This design was run with modified .lib files in place of the original ASAP7 PDK's. Gate delays, capacitances and power were changed (see the excerpt below), so these are not the results of the original ASAP7. The PDK's .lef, .gds and wire RC files are unchanged.

===== config.mk =====
export PLATFORM = asap7
export DESIGN_NAME = ekf_stage_driver
export DESIGN_NICKNAME = d
export VERILOG_FILES = /design/src/rtl/ekf_stage_driver.sv
export SDC_FILE = /design/constraint.sdc
export NUM_CORES = 1
export LEC_CHECK = 0
export BUFFER_PORTS_ARGS = -buffer_cell BUFx2_ASAP7_75t_R
export CORE_UTILIZATION = 56
export CORNER = TC
export DETAILED_ROUTE_END_ITERATION = 12
export GPL_ROUTABILITY_DRIVEN = 0
export HOLD_SLACK_MARGIN = 10.0
export PLACE_DENSITY = 0.95
export SYNTH_ARGS = -nofsm -noshare
export SYNTH_HDL_FRONTEND = slang
export SYNTH_SLANG_ARGS = --single-unit
export TC_NLDM_LIB_FILES = /design/modified/asap7sc7p5t_AO_RVT_TT_nldm_211120.lib /design/modified/asap7sc7p5t_INVBUF_RVT_TT_nldm_220122.lib /design/modified/asap7sc7p5t_OA_RVT_TT_nldm_211120.lib /design/modified/asap7sc7p5t_SIMPLE_RVT_TT_nldm_211120.lib /design/modified/asap7sc7p5t_SEQ_RVT_TT_nldm_220123.lib

===== constraint.sdc =====
# times in ps, capacitances in fF
create_clock -name clk -period 670 [get_ports clk]
set_input_delay 100.5 -clock clk [delete_from_list [all_inputs] [get_ports clk]]
set_output_delay 100.5 -clock clk [all_outputs]
set_load 10 [all_outputs]

===== src/rtl/ekf_stage_driver.sv =====
// ekf_stage_driver
// Host-side initiator for the EKF-SLAM core stage handshake. One host command
// per stage (predict / new-landmark / update) is latched into the payload
// outputs. The matching stage_val bit is then raised until the core
// handshakes. The driver follows stage_rdy low and back high to detect
// completion. After an update, the four S words streamed on S_data are
// re-emitted with index/last qualifiers.
//
// Ports
//   clk, sys_rst       clock, asynchronous active-low reset
//   cmd_valid/ready    host command handshake (ready only while idle)
//   cmd_stage          one-hot stage select: 001 predict, 010 newlm, 100 update
//   cmd_lk, cmd_lm_num landmark index / landmark count
//   cmd_vlr, cmd_alpha predict velocity / steering angle
//   cmd_rk, cmd_phi    range / bearing measurement
//   stage_val          one-hot stage request to the core
//   stage_rdy          per-stage idle indication from the core
//   l_k .. phi         payload to the core, stable for the whole stage
//   S_data             innovation covariance words from the core
//   s_valid/idx/word/last  captured S stream (idx 0..3 = S00,S01,S10,S11)
//   done, err_tmo, err_cmd one-cycle status pulses
module ekf_stage_driver #(
  parameter int                RSA_DW  = 32,
  parameter int                RSA_AW  = 17,
  parameter int                ROW_LEN = 10,
  parameter int                TMO_W   = 16,
  parameter logic [TMO_W-1:0]  TMO_MAX = 16'hFFFF
) (
  input  logic               clk,
  input  logic               sys_rst,
  input  logic               cmd_valid,
  output logic               cmd_ready,
  input  logic [2:0]         cmd_stage,
  input  logic [ROW_LEN-1:0] cmd_lk,
  input  logic [ROW_LEN-1:0] cmd_lm_num,
  input  logic [RSA_DW-1:0]  cmd_vlr,
  input  logic [RSA_AW-1:0]  cmd_alpha,
  input  logic [RSA_DW-1:0]  cmd_rk,
  input  logic [RSA_AW-1:0]  cmd_phi,
  output logic [2:0]         stage_val,
  input  logic [2:0]         stage_rdy,
  output logic [ROW_LEN-1:0] l_k,
  output logic [ROW_LEN-1:0] landmark_num,
  output logic [RSA_DW-1:0]  vlr,
  output logic [RSA_AW-1:0]  alpha,
  output logic [RSA_DW-1:0]  rk,
  output logic [RSA_AW-1:0]  phi,
  input  logic [RSA_DW-1:0]  S_data,
  output logic               s_valid,
  output logic [1:0]         s_idx,
  output logic [RSA_DW-1:0]  s_word,
  output logic               s_last,
  output logic               done,
  output logic               err_tmo,
  output logic               err_cmd
);

  typedef enum logic [2:0] {IDLE, LAUNCH, BUSY_LO, BUSY_HI, CAPTURE} state_t;

  localparam logic [TMO_W-1:0] TMO_LAST = TMO_MAX - 1'b1;

  state_t             state, state_nx;
  logic [2:0]         stage_q;
  logic [2:0]         stage_val_nx;
  logic [TMO_W-1:0]   tmo_cnt, tmo_nx;
  logic [1:0]         cap_cnt, cap_nx;
  logic               load;
  logic               done_nx, err_tmo_nx, err_cmd_nx;
  logic               s_valid_nx, s_last_nx;
  logic [1:0]         s_idx_nx;
  logic [RSA_DW-1:0]  s_word_nx;
  logic               stage_legal, sel_rdy, handshake, tmo_hit;

  assign cmd_ready   = (state == IDLE);
  assign stage_legal = (cmd_stage == 3'b001) || (cmd_stage == 3'b010) ||
                       (cmd_stage == 3'b100);
  // Only the ready bit of the stage in flight matters; the others are ignored.
  assign sel_rdy     = |(stage_q & stage_rdy);
  assign handshake   = |(stage_val & stage_rdy);
  assign tmo_hit     = (tmo_cnt == TMO_LAST);

  always_comb begin
    state_nx     = state;
    stage_val_nx = stage_val;
    tmo_nx       = tmo_cnt;
    cap_nx       = cap_cnt;
    load         = 1'b0;
    done_nx      = 1'b0;
    err_tmo_nx   = 1'b0;
    err_cmd_nx   = 1'b0;
    s_valid_nx   = 1'b0;
    s_last_nx    = 1'b0;
    s_idx_nx     = s_idx;
    s_word_nx    = s_word;
    case (state)
      IDLE: begin
        if (cmd_valid) begin
          load = 1'b1;
          if (stage_legal) begin
            state_nx     = LAUNCH;
            stage_val_nx = cmd_stage;
            tmo_nx       = '0;
          end else begin
            err_cmd_nx = 1'b1;
            done_nx    = 1'b1;
          end
        end
      end
      LAUNCH: begin
        if (handshake) begin
          stage_val_nx = '0;
          tmo_nx       = '0;
          state_nx     = BUSY_LO;
        end else if (tmo_hit) begin
          stage_val_nx = '0;
          err_tmo_nx   = 1'b1;
          done_nx      = 1'b1;
          state_nx     = IDLE;
        end else begin
          tmo_nx = tmo_cnt + 1'b1;
        end
      end
      BUSY_LO: begin
        // Timeout is tested first so the counter can never step past TMO_LAST.
        if (tmo_hit) begin
          err_tmo_nx = 1'b1;
          done_nx    = 1'b1;
          state_nx   = IDLE;
        end else begin
          tmo_nx = tmo_cnt + 1'b1;
          if (!sel_rdy) state_nx = BUSY_HI;
        end
      end
      BUSY_HI: begin
        if (sel_rdy) begin
          if (stage_q[2]) begin
            // The completion cycle already carries S00.
            state_nx   = CAPTURE;
            s_valid_nx = 1'b1;
            s_idx_nx   = 2'd0;
            s_word_nx  = S_data;
            cap_nx     = 2'd1;
          end else begin
            done_nx  = 1'b1;
            state_nx = IDLE;
          end
        end else if (tmo_hit) begin
          err_tmo_nx = 1'b1;
          done_nx    = 1'b1;
          state_nx   = IDLE;
        end else begin
          tmo_nx = tmo_cnt + 1'b1;
        end
      end
      CAPTURE: begin
        s_valid_nx = 1'b1;
        s_idx_nx   = cap_cnt;
        s_word_nx  = S_data;
        cap_nx     = cap_cnt + 1'b1;
        if (cap_cnt == 2'd3) begin
          s_last_nx = 1'b1;
          done_nx   = 1'b1;
          state_nx  = IDLE;
        end
      end
      default: state_nx = IDLE;
    endcase
  end

  // ---- state register ----
  always_ff @(posedge clk or negedge sys_rst) begin
    if (!sys_rst) state <= IDLE;
    else          state <= state_nx;
  end

  // ---- control, payload and output registers ----
  always_ff @(posedge clk or negedge sys_rst) begin
    if (!sys_rst) begin
      stage_q      <= '0;
      stage_val    <= '0;
      tmo_cnt      <= '0;
      cap_cnt      <= '0;
      l_k          <= '0;
      landmark_num <= '0;
      vlr          <= '0;
      alpha        <= '0;
      rk           <= '0;
      phi          <= '0;
      s_valid      <= 1'b0;
      s_idx        <= '0;
      s_word       <= '0;
      s_last       <= 1'b0;
      done         <= 1'b0;
      err_tmo      <= 1'b0;
      err_cmd      <= 1'b0;
    end else begin
      stage_val <= stage_val_nx;
      tmo_cnt   <= tmo_nx;
      cap_cnt   <= cap_nx;
      s_valid   <= s_valid_nx;
      s_idx     <= s_idx_nx;
      s_word    <= s_word_nx;
      s_last    <= s_last_nx;
      done      <= done_nx;
      err_tmo   <= err_tmo_nx;
      err_cmd   <= err_cmd_nx;
      if (load) begin
        stage_q      <= cmd_stage;
        l_k          <= cmd_lk;
        landmark_num <= cmd_lm_num;
        vlr          <= cmd_vlr;
        alpha        <= cmd_alpha;
        rk           <= cmd_rk;
        phi          <= cmd_phi;
      end
    end
  end

endmodule


===== asap7_excerpts/config.mk =====
# From asap7/config.mk (excerpt)
# A value set with ?= is a default, which the design's own settings replace.
export DONT_USE_CELLS          = *x1p*_ASAP7* *xp*_ASAP7*
export DONT_USE_CELLS          += SDF* ICG*
export IO_PLACER_H             ?= M4
export IO_PLACER_V             ?= M5
export MIN_ROUTING_LAYER       ?= M2
export MIN_CLK_ROUTING_LAYER   ?= M4
export MAX_ROUTING_LAYER       ?= M7

===== asap7_excerpts/tech.lef =====
# From asap7/lef/asap7_tech_1x_201209.lef (excerpt)
LAYER M1
  TYPE ROUTING ;
  DIRECTION VERTICAL ;
  PITCH 0.036 ;
  WIDTH 0.018 ;
END M1
LAYER M2
  TYPE ROUTING ;
  DIRECTION HORIZONTAL ;
  WIDTH 0.018 ;
  PITCH 0.045 0.036 ;
END M2
LAYER M3
  TYPE ROUTING ;
  DIRECTION VERTICAL ;
  PITCH 0.036 ;
  WIDTH 0.018 ;
END M3
LAYER M4
  TYPE ROUTING ;
  DIRECTION HORIZONTAL ;
  PITCH 0.048 ;
  WIDTH 0.024 ;
END M4
LAYER M5
  TYPE ROUTING ;
  DIRECTION VERTICAL ;
  PITCH 0.048 ;
  WIDTH 0.024 ;
END M5
LAYER M6
  TYPE ROUTING ;
  DIRECTION HORIZONTAL ;
  PITCH 0.064 ;
  WIDTH 0.032 ;
END M6
LAYER M7
  TYPE ROUTING ;
  DIRECTION VERTICAL ;
  PITCH 0.064 ;
  WIDTH 0.032 ;
  TYPE ROUTING ;
  DIRECTION VERTICAL ;
END M7
# From asap7/lef/asap7sc7p5t_28_R_1x_220121a.lef (excerpt)
SITE asap7sc7p5t
  CLASS CORE ;
  SIZE 0.054 BY 0.270 ;
END asap7sc7p5t

===== asap7_excerpts/setRC.tcl =====
# From asap7/setRC.tcl (excerpt)
# kohm/um and fF/um, for estimates until the routed wires are extracted.
set_layer_rc -layer M2 -resistance 4.62311E-02 -capacitance 1.84542E-01
set_layer_rc -layer M3 -resistance 3.63251E-02 -capacitance 1.53955E-01
set_layer_rc -layer M4 -resistance 2.03083E-02 -capacitance 1.89434E-01
set_layer_rc -layer M5 -resistance 1.93005E-02 -capacitance 1.71593E-01
set_layer_rc -layer M6 -resistance 1.18619E-02 -capacitance 1.76146E-01
set_layer_rc -layer M7 -resistance 1.25311E-02 -capacitance 1.47030E-01
set_wire_rc -signal -resistance 3.23151E-02 -capacitance 1.73323E-01
set_wire_rc -clock -resistance 5.13971E-02 -capacitance 1.44549E-01

===== asap7_excerpts/modified/cells.lib =====
/* modified .lib (not the original values) */
/* Excerpt of the modified library that the flow read. It holds, for a selection of cell families,
   the type with the most instances after synthesis of run 1. Some cells of the worst setup path
   after layout of run 1 are included. Delay tables are given for some arcs of that path, cut to the
   rows and columns near its slews and loads. The other tables are samples, cut to their first index
   points. Units and nominal conditions, the same in each file, are given once. Other cells,
   attributes and tables are omitted. */
/* /design/modified/asap7sc7p5t_AO_RVT_TT_nldm_211120.lib (modified) */
library (asap7sc7p5t_AO_RVT_TT_nldm_211120) {
  delay_model : table_lookup;
  capacitive_load_unit (1,ff);
  leakage_power_unit : "1pW";
  time_unit : "1ps";
  voltage_unit : "1V";
  nom_voltage : 0.7;
  lu_table_template (delay_template_7x7_x1) {
    variable_1 : input_net_transition;
    variable_2 : total_output_net_capacitance;
  }
  power_lut_template (power_template_7x7_x1) {
    variable_1 : input_transition_time;
    variable_2 : total_output_net_capacitance;
  }
  cell (AO21x1_ASAP7_75t_R) {
    area : 0.08748;
    leakage_power () {
      value : 137.106;
    }
    pin (Y) {
      direction : output;
      function : "(A1 * A2) + (B)";
      timing () {
        related_pin : "A1";
        timing_sense : positive_unate;
        timing_type : combinational;
        cell_rise (delay_template_7x7_x1) {
          index_1 ("5, 10");
          index_2 ("0.72, 1.44, 2.88");
          values ( \
            "21.2039, 25.3657, 32.9281", \
            "22.6128, 26.7726, 34.3281" \
          );
        }
      }
      internal_power () {
        related_pin : "B";
        when : "(!A1 * !A2)";
        rise_power (power_template_7x7_x1) {
          index_1 ("5, 10, 20");
          index_2 ("0.72, 1.44, 2.88");
          values ( \
            "0.110168, 0.114587, 0.118205", \
            "0.105634, 0.109803, 0.113554", \
            "0.101191, 0.104705, 0.109438" \
          );
        }
      }
    }
    pin (A1) {
      direction : input;
      capacitance : 0.533784;
    }
    pin (A2) {
      direction : input;
      capacitance : 0.547219;
    }
    pin (B) {
      direction : input;
      capacitance : 0.547908;
    }
  }
}
/* /design/modified/asap7sc7p5t_INVBUF_RVT_TT_nldm_220122.lib (modified) */
library (asap7sc7p5t_INVBUF_RVT_TT_nldm_211120) {
  lu_table_template (delay_template_7x7_x1) {
    variable_1 : input_net_transition;
    variable_2 : total_output_net_capacitance;
  }
  cell (BUFx2_ASAP7_75t_R) {
    area : 0.0729;
    leakage_power () {
      value : 145.976;
    }
    pin (Y) {
      direction : output;
      function : "A";
      timing () {
        related_pin : "A";
        timing_sense : positive_unate;
        timing_type : combinational;
        cell_rise (delay_template_7x7_x1) {
          index_1 ("80, 160");
          index_2 ("5.76, 11.52, 23.04");
          values ( \
            "56.2149, 70.8512, 99.6702", \
            "68.9183, 83.5894, 112.439" \
          );
        }
      }
    }
    pin (A) {
      direction : input;
      capacitance : 0.646478;
    }
  }
  cell (BUFx3_ASAP7_75t_R) {
    area : 0.08748;
    pin (Y) {
      direction : output;
      function : "A";
      timing () {
        related_pin : "A";
        timing_sense : positive_unate;
        timing_type : combinational;
        cell_rise (delay_template_7x7_x1) {
          index_1 ("20, 40, 80");
          index_2 ("23.04, 46.08, 92.16");
          values ( \
            "63.1617, 101.645, 178.44", \
            "70.0292, 108.329, 185.162", \
            "79.1809, 117.568, 194.463" \
          );
        }
      }
    }
    pin (A) {
      direction : input;
      capacitance : 0.761804;
    }
  }
  cell (INVx1_ASAP7_75t_R) {
    area : 0.04374;
    leakage_power () {
      value : 45.5313;
    }
    pin (Y) {
      direction : output;
      function : "!A";
      timing () {
        related_pin : "A";
        timing_sense : negative_unate;
        timing_type : combinational;
        cell_rise (delay_template_7x7_x1) {
          index_1 ("5, 10, 20");
          index_2 ("0.72, 1.44, 2.88");
          values ( \
            "9.60094, 13.6793, 21.6499", \
            "12.0921, 16.1461, 24.0649", \
            "16.1145, 21.2234, 29.4188" \
          );
        }
      }
    }
    pin (A) {
      direction : input;
      capacitance : 0.551736;
    }
  }
}
/* /design/modified/asap7sc7p5t_OA_RVT_TT_nldm_211120.lib (modified) */
library (asap7sc7p5t_OA_RVT_TT_nldm_211120) {
  lu_table_template (delay_template_7x7_x1) {
    variable_1 : input_net_transition;
    variable_2 : total_output_net_capacitance;
  }
  cell (OAI21x1_ASAP7_75t_R) {
    area : 0.11664;
    leakage_power () {
      value : 141.486;
    }
    pin (Y) {
      direction : output;
      function : "(!A1 * !A2) + (!B)";
      timing () {
        related_pin : "A1";
        timing_sense : negative_unate;
        timing_type : combinational;
        cell_rise (delay_template_7x7_x1) {
          index_1 ("5, 10, 20");
          index_2 ("0.72, 1.44, 2.88");
          values ( \
            "10.125, 12.9178, 18.4605", \
            "11.6116, 14.4325, 20.0101", \
            "14.6953, 17.6625, 23.2596" \
          );
        }
      }
    }
    pin (A1) {
      direction : input;
      capacitance : 1.19027;
    }
    pin (A2) {
      direction : input;
      capacitance : 1.01917;
    }
    pin (B) {
      direction : input;
      capacitance : 1.33824;
    }
  }
}
/* /design/modified/asap7sc7p5t_SIMPLE_RVT_TT_nldm_211120.lib (modified) */
library (asap7sc7p5t_SIMPLE_RVT_TT_nldm_211120) {
  lu_table_template (delay_template_7x7_x1) {
    variable_1 : input_net_transition;
    variable_2 : total_output_net_capacitance;
  }
  power_lut_template (power_template_7x7_x1) {
    variable_1 : input_transition_time;
    variable_2 : total_output_net_capacitance;
  }
  cell (AND3x1_ASAP7_75t_R) {
    area : 0.08748;
    leakage_power () {
      value : 77.5852;
    }
    pin (Y) {
      direction : output;
      function : "(A * B * C)";
      timing () {
        related_pin : "B";
        timing_sense : positive_unate;
        timing_type : combinational;
        cell_rise (delay_template_7x7_x1) {
          index_1 ("160, 320");
          index_2 ("2.88, 5.76");
          values ( \
            "85.1313, 103.952", \
            "103.559, 122.828" \
          );
        }
      }
      internal_power () {
        related_pin : "C";
        rise_power (power_template_7x7_x1) {
          index_1 ("5, 10");
          index_2 ("0.72, 1.44");
          values ( \
            "0.0740353, 0.0772649", \
            "0.0716008, 0.0746823" \
          );
        }
      }
    }
    pin (A) {
      direction : input;
      capacitance : 0.678218;
    }
    pin (B) {
      direction : input;
      capacitance : 0.635967;
    }
    pin (C) {
      direction : input;
      capacitance : 0.635133;
    }
  }
  cell (NAND2x1_ASAP7_75t_R) {
    area : 0.08748;
    leakage_power () {
      value : 94.8849;
    }
    pin (Y) {
      direction : output;
      function : "(!A) + (!B)";
      timing () {
        related_pin : "A";
        timing_sense : negative_unate;
        timing_type : combinational;
        cell_rise (delay_template_7x7_x1) {
          index_1 ("5, 10");
          index_2 ("0.72, 1.44");
          values ( \
            "9.33939, 12.0072", \
            "10.8833, 13.6386" \
          );
        }
      }
    }
    pin (A) {
      direction : input;
      capacitance : 0.990183;
    }
    pin (B) {
      direction : input;
      capacitance : 0.990331;
    }
  }
  cell (NOR2x1_ASAP7_75t_R) {
    area : 0.08748;
    leakage_power () {
      value : 92.731;
    }
    pin (Y) {
      direction : output;
      function : "(!A * !B)";
      timing () {
        related_pin : "A";
        timing_sense : negative_unate;
        timing_type : combinational;
        cell_rise (delay_template_7x7_x1) {
          index_1 ("5, 10, 20");
          index_2 ("0.72, 1.44");
          values ( \
            "11.965, 15.582", \
            "13.9035, 17.549", \
            "16.9811, 21.0377" \
          );
        }
      }
    }
    pin (A) {
      direction : input;
      capacitance : 1.3218;
    }
    pin (B) {
      direction : input;
      capacitance : 1.34268;
    }
  }
  cell (OR4x1_ASAP7_75t_R) {
    area : 0.10206;
    leakage_power () {
      value : 94.1565;
    }
    pin (Y) {
      direction : output;
      function : "(A) + (B) + (C) + (D)";
      timing () {
        related_pin : "A";
        timing_sense : positive_unate;
        timing_type : combinational;
        cell_rise (delay_template_7x7_x1) {
          index_1 ("5, 10, 20");
          index_2 ("0.72, 1.44, 2.88");
          values ( \
            "16.8706, 20.7028, 27.9815", \
            "18.9892, 22.8032, 30.0888", \
            "22.6329, 26.4491, 33.7441" \
          );
        }
      }
    }
    pin (A) {
      direction : input;
      capacitance : 0.769066;
    }
    pin (B) {
      direction : input;
      capacitance : 0.711893;
    }
    pin (C) {
      direction : input;
      capacitance : 0.706632;
    }
    pin (D) {
      direction : input;
      capacitance : 0.731729;
    }
  }
  cell (TIEHIx1_ASAP7_75t_R) {
    area : 0.04374;
    leakage_power () {
      value : 0.692698;
    }
    pin (H) {
      direction : output;
      function : "1";
    }
  }
  cell (XNOR2x1_ASAP7_75t_R) {
    area : 0.17496;
    leakage_power () {
      value : 206.79;
    }
    pin (Y) {
      direction : output;
      function : "(A * B) + (!A * !B)";
      timing () {
        related_pin : "A";
        timing_sense : positive_unate;
        timing_type : combinational;
        when : "B";
        cell_rise (delay_template_7x7_x1) {
          index_1 ("5, 10, 20");
          index_2 ("0.72, 1.44, 2.88");
          values ( \
            "26.4938, 29.4805, 34.2463", \
            "28.4669, 31.3223, 36.1975", \
            "32.7697, 35.6107, 40.5431" \
          );
        }
      }
    }
    pin (A) {
      direction : input;
      capacitance : 1.86906;
    }
    pin (B) {
      direction : input;
      capacitance : 1.86511;
    }
  }
}
/* /design/modified/asap7sc7p5t_SEQ_RVT_TT_nldm_220123.lib (modified) */
library (asap7sc7p5t_SEQ_RVT_TT_nldm_220123) {
  lu_table_template (delay_template_7x7) {
    variable_1 : input_net_transition;
    variable_2 : total_output_net_capacitance;
  }
  power_lut_template (passive_power_template_7x1) {
    variable_1 : input_transition_time;
  }
  cell (DFFASRHQNx1_ASAP7_75t_R) {
    area : 0.37908;
    leakage_power () {
      value : 196.217;
    }
    pin (QN) {
      direction : output;
      function : "IQN";
      timing () {
        related_pin : "CLK";
        timing_sense : non_unate;
        timing_type : rising_edge;
        cell_rise (delay_template_7x7) {
          index_1 ("20, 40");
          index_2 ("11.52, 23.04");
          values ( \
            "146.47, 208.363", \
            "153.968, 216.073" \
          );
        }
      }
    }
    pin (CLK) {
      direction : input;
      capacitance : 0.601769;
      internal_power () {
        when : "(!D * !RESETN * !SETN * !QN)";
        rise_power (passive_power_template_7x1) {
          index_1 ("5, 10");
          values ( \
            "0.250993, 0.248262" \
          );
        }
      }
    }
    pin (D) {
      direction : input;
      capacitance : 0.730183;
    }
    pin (RESETN) {
      direction : input;
      capacitance : 0.961727;
    }
    pin (SETN) {
      direction : input;
      capacitance : 1.40329;
    }
    ff (IQN,IQNN) {
      clear : "!SETN";
      clocked_on : "CLK";
      next_state : "!D";
      preset : "!RESETN";
    }
  }
}

Results with the modified .lib:
== Cells and area after synthesis of run 1, for the excerpt's cell types ==
Instances and area
  DFFASRHQNx1: number 184, total area 69.751 µm²
  INVx1: number 168, total area 7.348 µm²
  AO21x1: number 159, total area 13.909 µm²
  AND3x1: number 127, total area 11.110 µm²
  NOR2x1: number 37, total area 3.237 µm²
  BUFx2: number 35, total area 2.552 µm²
  BUFx3: number 12, total area 1.050 µm²
  OAI21x1: number 11, total area 1.283 µm²
  NAND2x1: number 10, total area 0.875 µm²
  OR4x1: number 8, total area 0.816 µm²
  XNOR2x1: number 1, total area 0.175 µm²
  TIEHIx1: number 1, total area 0.044 µm²
  other types (24): number 82, total area 9.506 µm²
  total: number 835, total area 121.656 µm²

== Cell delays on the worst setup path of the routed design of run 1 ==
With extracted wires. A load is pins plus wire; the timer also models wire resistance, so a delay can differ from the table's value at that load.
Start of the path
  kind: reg2out
  launch clock arrival: 118.4 ps
Arc by arc
  DFFASRHQNx1: timing arc CLK -> QN, edge in and out rise -> rise, wire delay to the input 0.0 ps, input slew 25.7 ps, output load 12.67 fF, cell delay 154.1 ps, output arrival 272.5 ps
  AND3x1: timing arc B -> Y, edge in and out rise -> rise, wire delay to the input 0.5 ps, input slew 169.5 ps, output load 3.81 fF, cell delay 92.0 ps, output arrival 365.0 ps
  BUFx3: timing arc A -> Y, edge in and out rise -> rise, wire delay to the input 0.3 ps, input slew 65.1 ps, output load 29.14 fF, cell delay 76.7 ps, output arrival 442.1 ps
  BUFx2: timing arc A -> Y, edge in and out rise -> rise, wire delay to the input 2.6 ps, input slew 126.2 ps, output load 10.92 fF, cell delay 75.4 ps, output arrival 520.1 ps
End of the path
  arrival time: 522.4 ps
  data required time: 569.5 ps
  setup slack: 47.1 ps

Results with the modified .lib:
==> summary.md, run 1 <==
| Metric | Value |
|---|---|
| Cell row count | 54 |
| Delay-heaviest family, CP | flip-flops |
| Hold Crit Depth | 3 |
| Pwr Density | about 3300 mW/mm2 |
| WL/cell | 2.01 um |
| Post-synthesis sequential area ratio | 57.3% |
| Design Area, Final | roughly 160 um2 |
| Share of cells above drive strength 1 | between 30 and 40% |
| WP buf/inv | 2 |
| Post-route M2 wirelength | ~830 um |
| Total GRT Usage | about 13% |
| Die height | about 17 um |
| Via density | 6.66 |
| Main synth FF type | DFFASRHQNx1 |
| Combinational power share | approximately 8.4% |
| Crit path max fanout | 37 |
| HPWL Detailed | around 2100 um |
| Core ar. | between 200 and 250 um2 |
| Unrepaired setup endpoints after global routing | no |
| Cells along the critical path | AND3x1 -> BUFx3 -> BUFx2 |
| Min Clock Period, post-route | 623 ps |
| WS Path Type | reg2out |
| Highest-delay cell along the critical path | DFFASRHQNx1 |
| Largest net degree at the start of global routing | 86 |
| Top-count cell post-synth | DFFASRHQNx1 |
| Fmax | around 1600 MHz |
| R2r startpoint | state[0] |
| Die area | approximately 280 um2 |
| Cells after synthesis | around 840 |
| Initial Util | between 50 and 60% |
| Filler cells | between 900 and 1000 |
| Total Routed Length | slightly below 3000 um |
| Yosys top cell area share | 57.3% |
| Clock share of power | between 50% and 60% |
| Setup tns final | 0 ps |
| Final setup fails | 0 |
| Critical path depth | 3 |
| Clk slew on worst S/H paths | between 30 and 40 ps |
| Startpoint Class | flip-flop |
| CTS tree | done |
| Post-Syn Area per Cell | 0.146 um2 |
| Synth Cell Area | 122 um2 |
| Register area | 69.8 um2 |
| Worst slew margin | 18.7% |
| Max-slew violation count | 0 |
| Outcome | complete, no violations |
| Int Power | between 300 and 400 uW |
| Worst-case clock skew | roughly 10 ps |
| Wire length of the first global-routing pass | between 4000 and 5000 um |
| Asr flop ratio synth | 100% |
| Drc violations | 0 |
| Sequential Power Share | roughly 35% |
| Top post-synthesis cells by count | DFFASRHQNx1 (184), INVx1 (168), AO21x1 (159) |
| CTS Root Cell | BUFx4 |
| Final period util | a little over 90% |
| H-tree depth | 4 |
| Antenna viol nets, final | 0 |
| Final Hold Fails | 0 |
| End of the critical path | cmd_ready |
| Max VDD drop | 0.00227 V |
| Port buffer count | between 300 and 400 |
| Slew at the pin with the worst max-slew slack | between 200 and 300 ps |
| CP startpoint | state[0] |
| Ranking of synthesized cells by area | DFFASRHQNx1 (57%), AO21x1 (11%), AND3x1 (9.1%) |
| Static leakage | approximately 0.13 uW |
| R2r worst-path depth | 6 |
| CTS max path bufs | 2 |
| Worst EP arrival | approximately 520 ps |
| Library cells used by synthesis | 36 |
| Clock sink count | between 150 and 200 |
| Hold Crit Class | in2reg |
| CP Capture Type | output pin |
| Area taken by multi-input logic gates | 39.1 um2 |
| Skew-Pair Late Insertion Delay | between 100 and 150 ps |
| Area delta synth->final | 32.9% |
| Total power draw | 533 uW |
| Die width | about 17 um |
| Vias in the first global route | between 9000 and 10000 |
| Area leader, netlist | DFFASRHQNx1 |
| Sw Pwr | ~200 uW |
| WP data required | approximately 570 ps |
| Via Count | 9760 |
| DR pass1 iterations | 4 |
| Sw frac | a little under two fifths |
| Nets | 1503 |
| Global route overflow | 0 |
| M4 routed WL | roughly 550 um |
| Num ports | 320 |
| Reg2Reg Setup Slack | 123 ps |
| R2r endpoint | s_word[10] |
| Maxcap violations | 0 |
| Max incr delay on CP | roughly 150 ps |
| M3 Wirelength | about 1400 um |
| Antenna Cells | 0 |
| Post-DP Area | roughly 150 um2 |
| Number of synthesis warnings | 1 |
| Cts bufs inserted | 17 |
| Synth Register Bits | roughly 180 |
| Initial DRC Count | between 200 and 300 |
what timing repair did:
item                       in CTS  in global routing
gates resized for setup         0                  0
hold buffers                   35                  0
setup buffers                   0                  0
setup endpoints to repair       0                  0
hold endpoints to repair       95                  0
final cells by class:
cell class | instances | share of cell area (%)
clock buffers | 18 | 2.15
repair buffers | 363 | 16.7
well taps | 108 | 1.95
tie cells | 184 | 4.98
flip-flops and latches | 184 | 43.1
inverters | 173 | 4.72
clock inverters | 14 | 2.21
multi-input cells | 421 | 24.2
worst reg2reg max path: stages, from the launching register on:
cell and delay, ps:
DFFASRHQNx1 152, INVx1 63, AND4x1 62, AO21x2 86, BUFx6f 92, NOR2x1 48, AO21x1 37
worst min-delay path by stage:
stage	start	slack (ps)	endpoint
final	cmd_lm_num[0]	19	landmark_num[0]
after global routing	cmd_lm_num[6]	13	landmark_num[6]
after floorplan	sys_rst	72	alpha[0]
after global placement	s_idx[0]	75	s_idx[0]
after detailed placement	s_idx[1]	75	s_idx[1]
after CTS	cmd_vlr[19]	18	vlr[19]
cell usage in the layout (no fill, tap or decap), types with 2 or more instances in the layout:
master,netlist,layout
BUFx3,12,5
TIEHIx1,1,184
OAI21x1,11,11
NAND2x1,10,10
INVx1,168,168
AND2x4,2,2
AOI21x1,13,13
AND3x1,127,127
CKINVDCx11,0,4
INVx2,5,5
OR2x2,8,8
AND2x2,5,5
INVx8,0,4
OR4x1,8,8
OR4x2,2,2
AND4x1,5,5
AO222x2,2,2
AND3x2,3,3
DFFASRHQNx1,184,184
OA21x2,5,5
BUFx10,0,16
CKINVDCx5p33,0,3
AOI22x1,2,2
OR5x1,4,4
BUFx6f,6,4
OA211x2,4,4
OR3x1,6,6
AO21x1,159,158
BUFx4,0,2
BUFx2,35,352
NOR2x1,37,37
registers in the layout (all words and copies together), names as in the netlist:
signal,flops
stage_val,3
err_tmo,1
tmo_cnt,16
landmark_num,10
state,3
s_word,32
stage_q,3
alpha,17
vlr,32
s_idx,2
s_last,1
done,1
err_cmd,1
cap_cnt,2
rk,32
phi,17
s_valid,1
l_k,10
routing by layer:
metal	GRT usage (%)	share of wire (%)	vias up
M6	0	0	0
M3	25.0	48	992
M4	7.43	19	181
M1	-	-	3518
M5	4.41	5.3	2
M7	0	0	-
M2	26.3	28	5067
power groups by stage:
| stage | logic, uW | clock network [uW] | registers [uW] |
|---|---|---|---|
| final | 45.0 | 304 | 185 |
| after global routing | 47.4 | 314 | 184 |
| after CTS | 44.2 | 305 | 185 |
| after detailed placement | 40.3 | 0 | 191 |
| after global placement | 40.1 | 0 | 191 |
| after floorplan | 14.8 | 0 | 191 |
cells by family (layout without fill, tap and decap cells):
logic type | count (synthesis) | in the layout | share of synthesized area [%]
buffers and inverters | 229 | 568 | 10.5
AND/OR/NAND/NOR | 219 | 219 | 16.3
AO/OA/AOI/OAI | 201 | 201 | 15.7
flip-flops | 184 | 184 | 57.3
other | 1 | 184 | 0.0360
XOR/XNOR | 1 | 1 | 0.144
metrics by stage:
stage	cells	hold slack [ps]	setup slack (ps)	util (%)
after CTS	1465	18.0	41.6	75.5
after detailed placement	1398	75.4	142	71.0
after floorplan	1018	71.9	287	-
after global routing	1465	12.5	29.3	75.5
after global placement	1398	75.4	148	71.0
final	1465	18.9	47.1	75.5
Power figures use the tool's default switching activity.
==> run 2: changes to the inputs <==
--- a/config.mk
+++ b/config.mk
@@ -5,13 +5,14 @@
 export SDC_FILE = /design/constraint.sdc
 export NUM_CORES = 1
 export LEC_CHECK = 0
+export ABC_AREA = 1
 export BUFFER_PORTS_ARGS = -buffer_cell BUFx2_ASAP7_75t_R
-export CORE_UTILIZATION = 56
+export CORE_UTILIZATION = 30
 export CORNER = TC
 export DETAILED_ROUTE_END_ITERATION = 12
 export GPL_ROUTABILITY_DRIVEN = 0
 export HOLD_SLACK_MARGIN = 10.0
-export PLACE_DENSITY = 0.95
+export PLACE_DENSITY = 0.63
 export SYNTH_ARGS = -nofsm -noshare
 export SYNTH_HDL_FRONTEND = slang
 export SYNTH_SLANG_ARGS = --single-unit
Results with the modified .lib:
==> summary.md, run 2 <==
| Metric | Value |
|---|---|
| Via Count | approximately 11000 |
| Final Hold Fails | 0 |
| Slew at the pin with the worst max-slew slack | ~240 ps |
| Cells after synthesis | between 900 and 1000 |
| Drc violations | 0 |
| DR pass1 iterations | 4 |
| CTS tree | done |
| H-tree depth | 4 |
| Main synth FF type | DFFASRHQNx1 |
| Synth Cell Area | approximately 130 um2 |
| Clock sink count | about 180 |
| Final setup fails | 0 |
| Antenna viol nets, final | 0 |
| Outcome | complete, no violations |
| HPWL Detailed | 2260 um |
| CTS resizes | 0 |
| Post-Syn Area per Cell | 0.142 um2 |
| Clk slew on worst S/H paths | between 20 and 30 ps |
| Commonest non-fill, non-tap cell in the layout | BUFx2 |
| Initial Util | a little under a third |
| Filler cells | 2062 |
| WS Path Type | reg2out |
| Hold Crit Class | in2reg |
| Worst EP arrival | 405 ps |
| Max-slew violation count | 0 |
| Post-synthesis sequential area ratio | 52.7% |
| Largest net degree at the start of global routing | between 100 and 150 |
| Ranking of synthesized cells by area | DFFASRHQNx1 (53%), NAND2x1 (16%), OA21x2 (9.6%) |
| Antenna Cells | 0 |
| Initial DRC Count | between 150 and 200 |
| Most frequent cells in the layout | BUFx2 (632), NAND2x1 (247), INVx1 (204) |
| Wire length of the first global-routing pass | slightly above 5000 um |
| Vias in the first global route | 10304 |
| Number of synthesis warnings | 1 |
| Die height | approximately 23 um |
| Static leakage | approximately 0.13 uW |
| Design Area, Final | 194 um2 |
| Setup tns final | 0 ps |
| Nets | ~1900 |
| Register area | 69.8 um2 |
| Library cells used by synthesis | 25 |
| M4 routed WL | 404 um |
| M3 Wirelength | 1420 um |
| Total Routed Length | 3160 um |
| Asr flop ratio synth | 100% |
| CTS max path bufs | 2 |
| CP Capture Type | output pin |
| Worst slew margin | 26.4% |
| CTS Root Cell | BUFx4 |
| Final period util | between 70% and 80% |
| Crit path max fanout | 5 |
| Cells along the critical path | NAND2x1 -> INVx2 -> NAND2x2 -> INVx4 -> BUFx2 |
| Area leader, netlist | DFFASRHQNx1 |
| Core ar. | 436 um2 |
| WL/cell | around 1.7 um |
| Maxcap violations | 0 |
| Post-route M2 wirelength | 1200 um |
| Top post-synthesis cells by count | NAND2x1 (247), INVx1 (204), DFFASRHQNx1 (184) |
| Via density | between 5 and 6 |
| Synth Register Bits | 184 |
| Unrepaired setup endpoints after global routing | no |
| Die width | roughly 23 um |
| Global route overflow | 0 |
| Highest-delay cell along the critical path | DFFASRHQNx1 |
| Share of cells above drive strength 1 | 46.7% |
| Pwr Density | 11300 mW/mm2 |
| Cts bufs inserted | 17 |
| WP data required | roughly 570 ps |
| Top-count cell post-synth | NAND2x1 |
| Total power draw | roughly 2200 uW |
| Worst-case clock skew | between 15 and 20 ps |
| Die area | 529 um2 |
| Max VDD drop | ~0.0052 V |
| Area taken by multi-input logic gates | 48.9 um2 |
| Yosys top cell area share | roughly 53% |
| Min Clock Period, post-route | between 500 and 600 ps |
| Port buffer count | about 320 |
| Post-DP Area | ~170 um2 |
| Num ports | 320 |
| Startpoint Class | flip-flop |
| Biggest regs | rk x32, s_word x32, vlr x32 |
| Cell row count | 77 |
| Total GRT Usage | around 7.5% |
| Skew-Pair Late Insertion Delay | roughly 130 ps |
| Max incr delay on CP | 117 ps |
| Area delta synth->final | 46.3% |
| Fmax | slightly below 2000 MHz |
-- run 2: cell types whose count changed after synthesis, moves of 18 or more --
cell / before / now
OA21x2: 5 / 125
NAND2x1: 10 / 247
BUFx2: 35 / 7
INVx1: 168 / 204
OAI21x1: 11 / 65
AND3x1: 127 / 0
NOR2x1: 37 / 19
AO21x1: 159 / 6
-- run 2: critical path: cells and delay by family, from the launching register on --
kind                   cells  cell delay, ps
AND/OR/NAND/NOR            2              52
flip-flops                 1             117
buffers and inverters      3              98
-- run 2: path summary, 6_finish.rpt --
check	from	slack [ps]	endpoint	depth (start not counted)
max	state[2]	165	cmd_ready	5
min	S_data[7]	24	s_word[7]	5
max reg2reg	state[2]	184	rk[18]	7
min reg2reg	s_word[26]	72	s_word[26]	1
max in group asynchronous	sys_rst	448	vlr[31]	4
min in group asynchronous	sys_rst	29	s_word[0]	3
-- run 2: stage by stage --
step | utilization (%) | std cells | hold WS [ps] | setup slack [ps]
final | 44.4 | 1904 | 24.4 | 165
after global routing | 44.4 | 1904 | 11.1 | 139
after CTS | 44.3 | 1898 | 10.7 | 163
after detailed placement | 38.0 | 1561 | 74.2 | 207
after global placement | 38.0 | 1561 | 73.6 | 209
after floorplan | - | 1114 | 71.4 | 299
-- run 2: area by class of cell --
| type | instances | share of cell area, % |
|---|---|---|
| multi-input combinational | 495 | 25.3 |
| clock inverter | 10 | 0.866 |
| sequential | 184 | 36.0 |
| inverter | 214 | 4.93 |
| tap | 154 | 2.32 |
| tie | 184 | 4.16 |
| clock buffer | 22 | 1.97 |
| timing repair buffer | 641 | 24.5 |
-- run 2: what timing repair did --
item                      in CTS  in global routing
hold buffers                 305                  6
setup buffers                  0                  0
hold endpoints to repair     254                 42
-- run 2: cell families after synthesis --
family          Yosys count  synth area share [%]
simple gates            291                  20.4
buf+inv                 251                  10.3
compound gates          203                  16.5
flops                   184                  52.7
xor+xnor                  1                 0.121
other cells               1                0.0330
-- run 2: layer usage --
metal  vias to the layer above  GRT usage (%)  part of all wire [%]
M1                        4203              -                     -
M2                        5555           16.5                    38
M3                         653           13.9                    45
M4                         166           4.49                    13
M5                           0           2.31                   4.0
M6                           0              0                     0
M7                           -              0                     0
-- run 2: power breakdown --
group / switching (uW) / internal, uW
clock: 152 / 133
sequential: 108 / 499
combinational: 901 / 390
==> run 3: changes to the inputs <==
==> constraint.sdc (replaced) <==
# times in ps, capacitances in fF
create_clock -name clk -period 479 [get_ports clk]
set_input_delay 71.85 -clock clk [delete_from_list [all_inputs] [get_ports clk]]
set_output_delay 71.85 -clock clk [all_outputs]
set_load 10 [all_outputs]
Results with the modified .lib:
==> summary.md, run 3 (synthesized netlist as in run 2, its figures left out) <==
| Metric | Value |
|---|---|
| Commonest non-fill, non-tap cell in the layout | BUFx2 |
| Cts bufs inserted | 17 |
| M4 routed WL | 458 um |
| Area delta synth->final | 60.4% |
| Clock sink count | ~180 |
| Via density | 5.60 |
| M3 Wirelength | roughly 1800 um |
| Clk slew on worst S/H paths | around 26 ps |
| Final period util | 103% |
| CP startpoint | state[1] |
| Total GRT Usage | 7.73% |
| CTS Root Cell | BUFx4 |
| Static leakage | 0.151 uW |
| HPWL Detailed | about 2300 um |
| Worst-case clock skew | ~22 ps |
| Max incr delay on CP | around 100 ps |
| Port buffer count | 319 |
| Sw Pwr | 1710 uW |
| Share of the core filled with cells | 48.7% |
| Via Count | approximately 12000 |
| Critical path depth | 8 |
| Initial Util | a little under a third |
| Die width | roughly 23 um |
| Hold Crit Class | in2reg |
| WP buf/inv | 4 |
| Die area | ~530 um2 |
| CTS tree | done |
| Pwr Density | around 16000 mW/mm2 |
| WP data required | between 500 and 600 ps |
| DR top layer | M5 |
| Register area | 69.8 um2 |
| Combinational power share | between 60% and 70% |
| Nets | about 2100 |
| Drc violations | 0 |
| Reg2Reg Setup Slack | -15 ps |
| Skew-Pair Late Insertion Delay | roughly 140 ps |
| Cells along the critical path | NAND2x1 -> INVx2 -> NAND2x2 -> INVx4 -> NAND2x2 -> BUFx24 -> OA21x2 -> BUFx2 |
| Worst EP arrival | 603 ps |
| Initial DRC Count | around 190 |
| DR pass1 iterations | 2 |
| WS Path Type | reg2reg |
| Max-slew violation count | 60 |
| CP Capture Type | flip-flop |
| Most frequent cells in the layout | BUFx2 (869), NAND2x1 (247), INVx1 (204) |
| Min-Delay Startpoint | S_data[21] |
| Cell row count | just under 80 |
| Final Hold Fails | 0 |
| Outcome | finished, violations left |
| Highest-delay cell along the critical path | DFFASRHQNx1 |
| Delay-heaviest family, CP | buffers and inverters |
| Max VDD drop | about 0.0066 V |
| Wire length of the first global-routing pass | 5250 um |
| Global route overflow | 0 |
| Antenna Cells | 0 |
| Unrepaired setup endpoints after global routing | no |
| CTS max path bufs | 2 |
| Filler cells | 1958 |
| Core ar. | 436 um2 |
| Biggest regs | rk x32, s_word x32, vlr x32 |
| Vias in the first global route | 10534 |
| R2r worst-path depth | 8 |
| Setup tns final | -119 ps |
| WL/cell | 1.70 um |
| Cell mode on critical path | NAND2x2 |
| Post-route M2 wirelength | approximately 1300 um |
| Slew at the pin with the worst max-slew slack | around 360 ps |
| Failing checks | slew limit, setup timing |
| Die height | between 20 and 25 um |
| Fmax | approximately 2000 MHz |
| Final setup fails | 17 |
| R2r startpoint | state[1] |
| Antenna viol nets, final | 0 |
| Post-route setup slack | -14.8 ps |
| H-tree depth | 4 |
| Total Routed Length | roughly 3700 um |
| Worst slew margin | -11.6% |
| Num ports | between 300 and 400 |
| Clock share of power | about 12% |
| Largest net degree at the start of global routing | between 100 and 150 |
| Maxcap violations | 0 |
| Int Power | around 1600 uW |
| R2r endpoint | rk[6] |
| Share of cells above drive strength 1 | a little over half |
| Crit path max fanout | 112 |
| Area taken by multi-input logic gates | roughly 49 um2 |
| Sw frac | approximately 51% |
| End of the critical path | rk[6] |
| Startpoint Class | flip-flop |
| Sequential Power Share | around a quarter |
| Min Clock Period, post-route | between 400 and 500 ps |
==> run 3: cell count changes in the layout (fill, tap and decap cells not counted), moves of 2 or more <==
cell and delta:
BUFx2 +237, BUFx24 +2, INVx8 +2, BUFx3 +6
==> run 3: final cells by class <==
| class | count | share of cell area [%] |
|---|---|---|
| Sequential cell | 184 | 32.9 |
| Clock buffer | 23 | 1.85 |
| Inverter | 214 | 4.50 |
| Multi-Input combinational cell | 495 | 23.0 |
| Timing Repair Buffer | 887 | 31.2 |
| Tap cell | 154 | 2.12 |
| Tie cell | 184 | 3.79 |
| Clock inverter | 9 | 0.659 |
==> run 3: repair_timing <==
action                                  CTS  global route
endpoints found under the setup margin    1             1
endpoints found under the hold margin   228           124
hold buffers                            322           227
setup buffers                             1             2
==> run 3: how the worst min path moves through the flow <==
stage	end	cells after the start	slack, ps
2_1_floorplan	alpha[0]	0	43
3_3_place_gp	s_word[12]	1	74
3_5_place_dp	s_word[9]	1	74
4_1_cts	alpha[13]	2	-46
5_1_grt	phi[9]	5	9
6_report	s_word[21]	6	19
==> run 3: per-layer routing <==
metal  track usage [%]  up-vias
M4                4.49      172
M6                   0        0
M1                   -     4695
M2                16.5     6319
M3                14.6      845
M7                   0        -
M5                2.66        0
==> run 3: tightest hold or removal path, cell delays in order <==
cell and delay [ps]:
BUFx2 19, BUFx2 22, BUFx2 23, NAND2x1 10, BUFx2 23, OAI21x1 8
==> run 3: through the flow <==
step	worst slack (ps)	instance area, um2	hold slack [ps]	power [uW]	std cells
2_1_floorplan	108	140	43.3	2310	1114
3_3_place_gp	72.0	167	73.7	2640	1566
3_5_place_dp	68.6	167	74.1	2640	1566
4_1_cts	24.5	196	-45.8	3220	1921
5_1_grt	0.758	212	9.26	3450	2150
6_report	-14.8	212	19.4	3340	2150
==> run 3: power groups by stage <==
stage / clock network [uW] / registers, uW / logic [uW]
finish: 404 / 852 / 2090
global route: 427 / 865 / 2160
CTS: 411 / 849 / 1960
detailed placement: 0 / 860 / 1780
global placement: 0 / 861 / 1780
floorplan: 0 / 842 / 1470
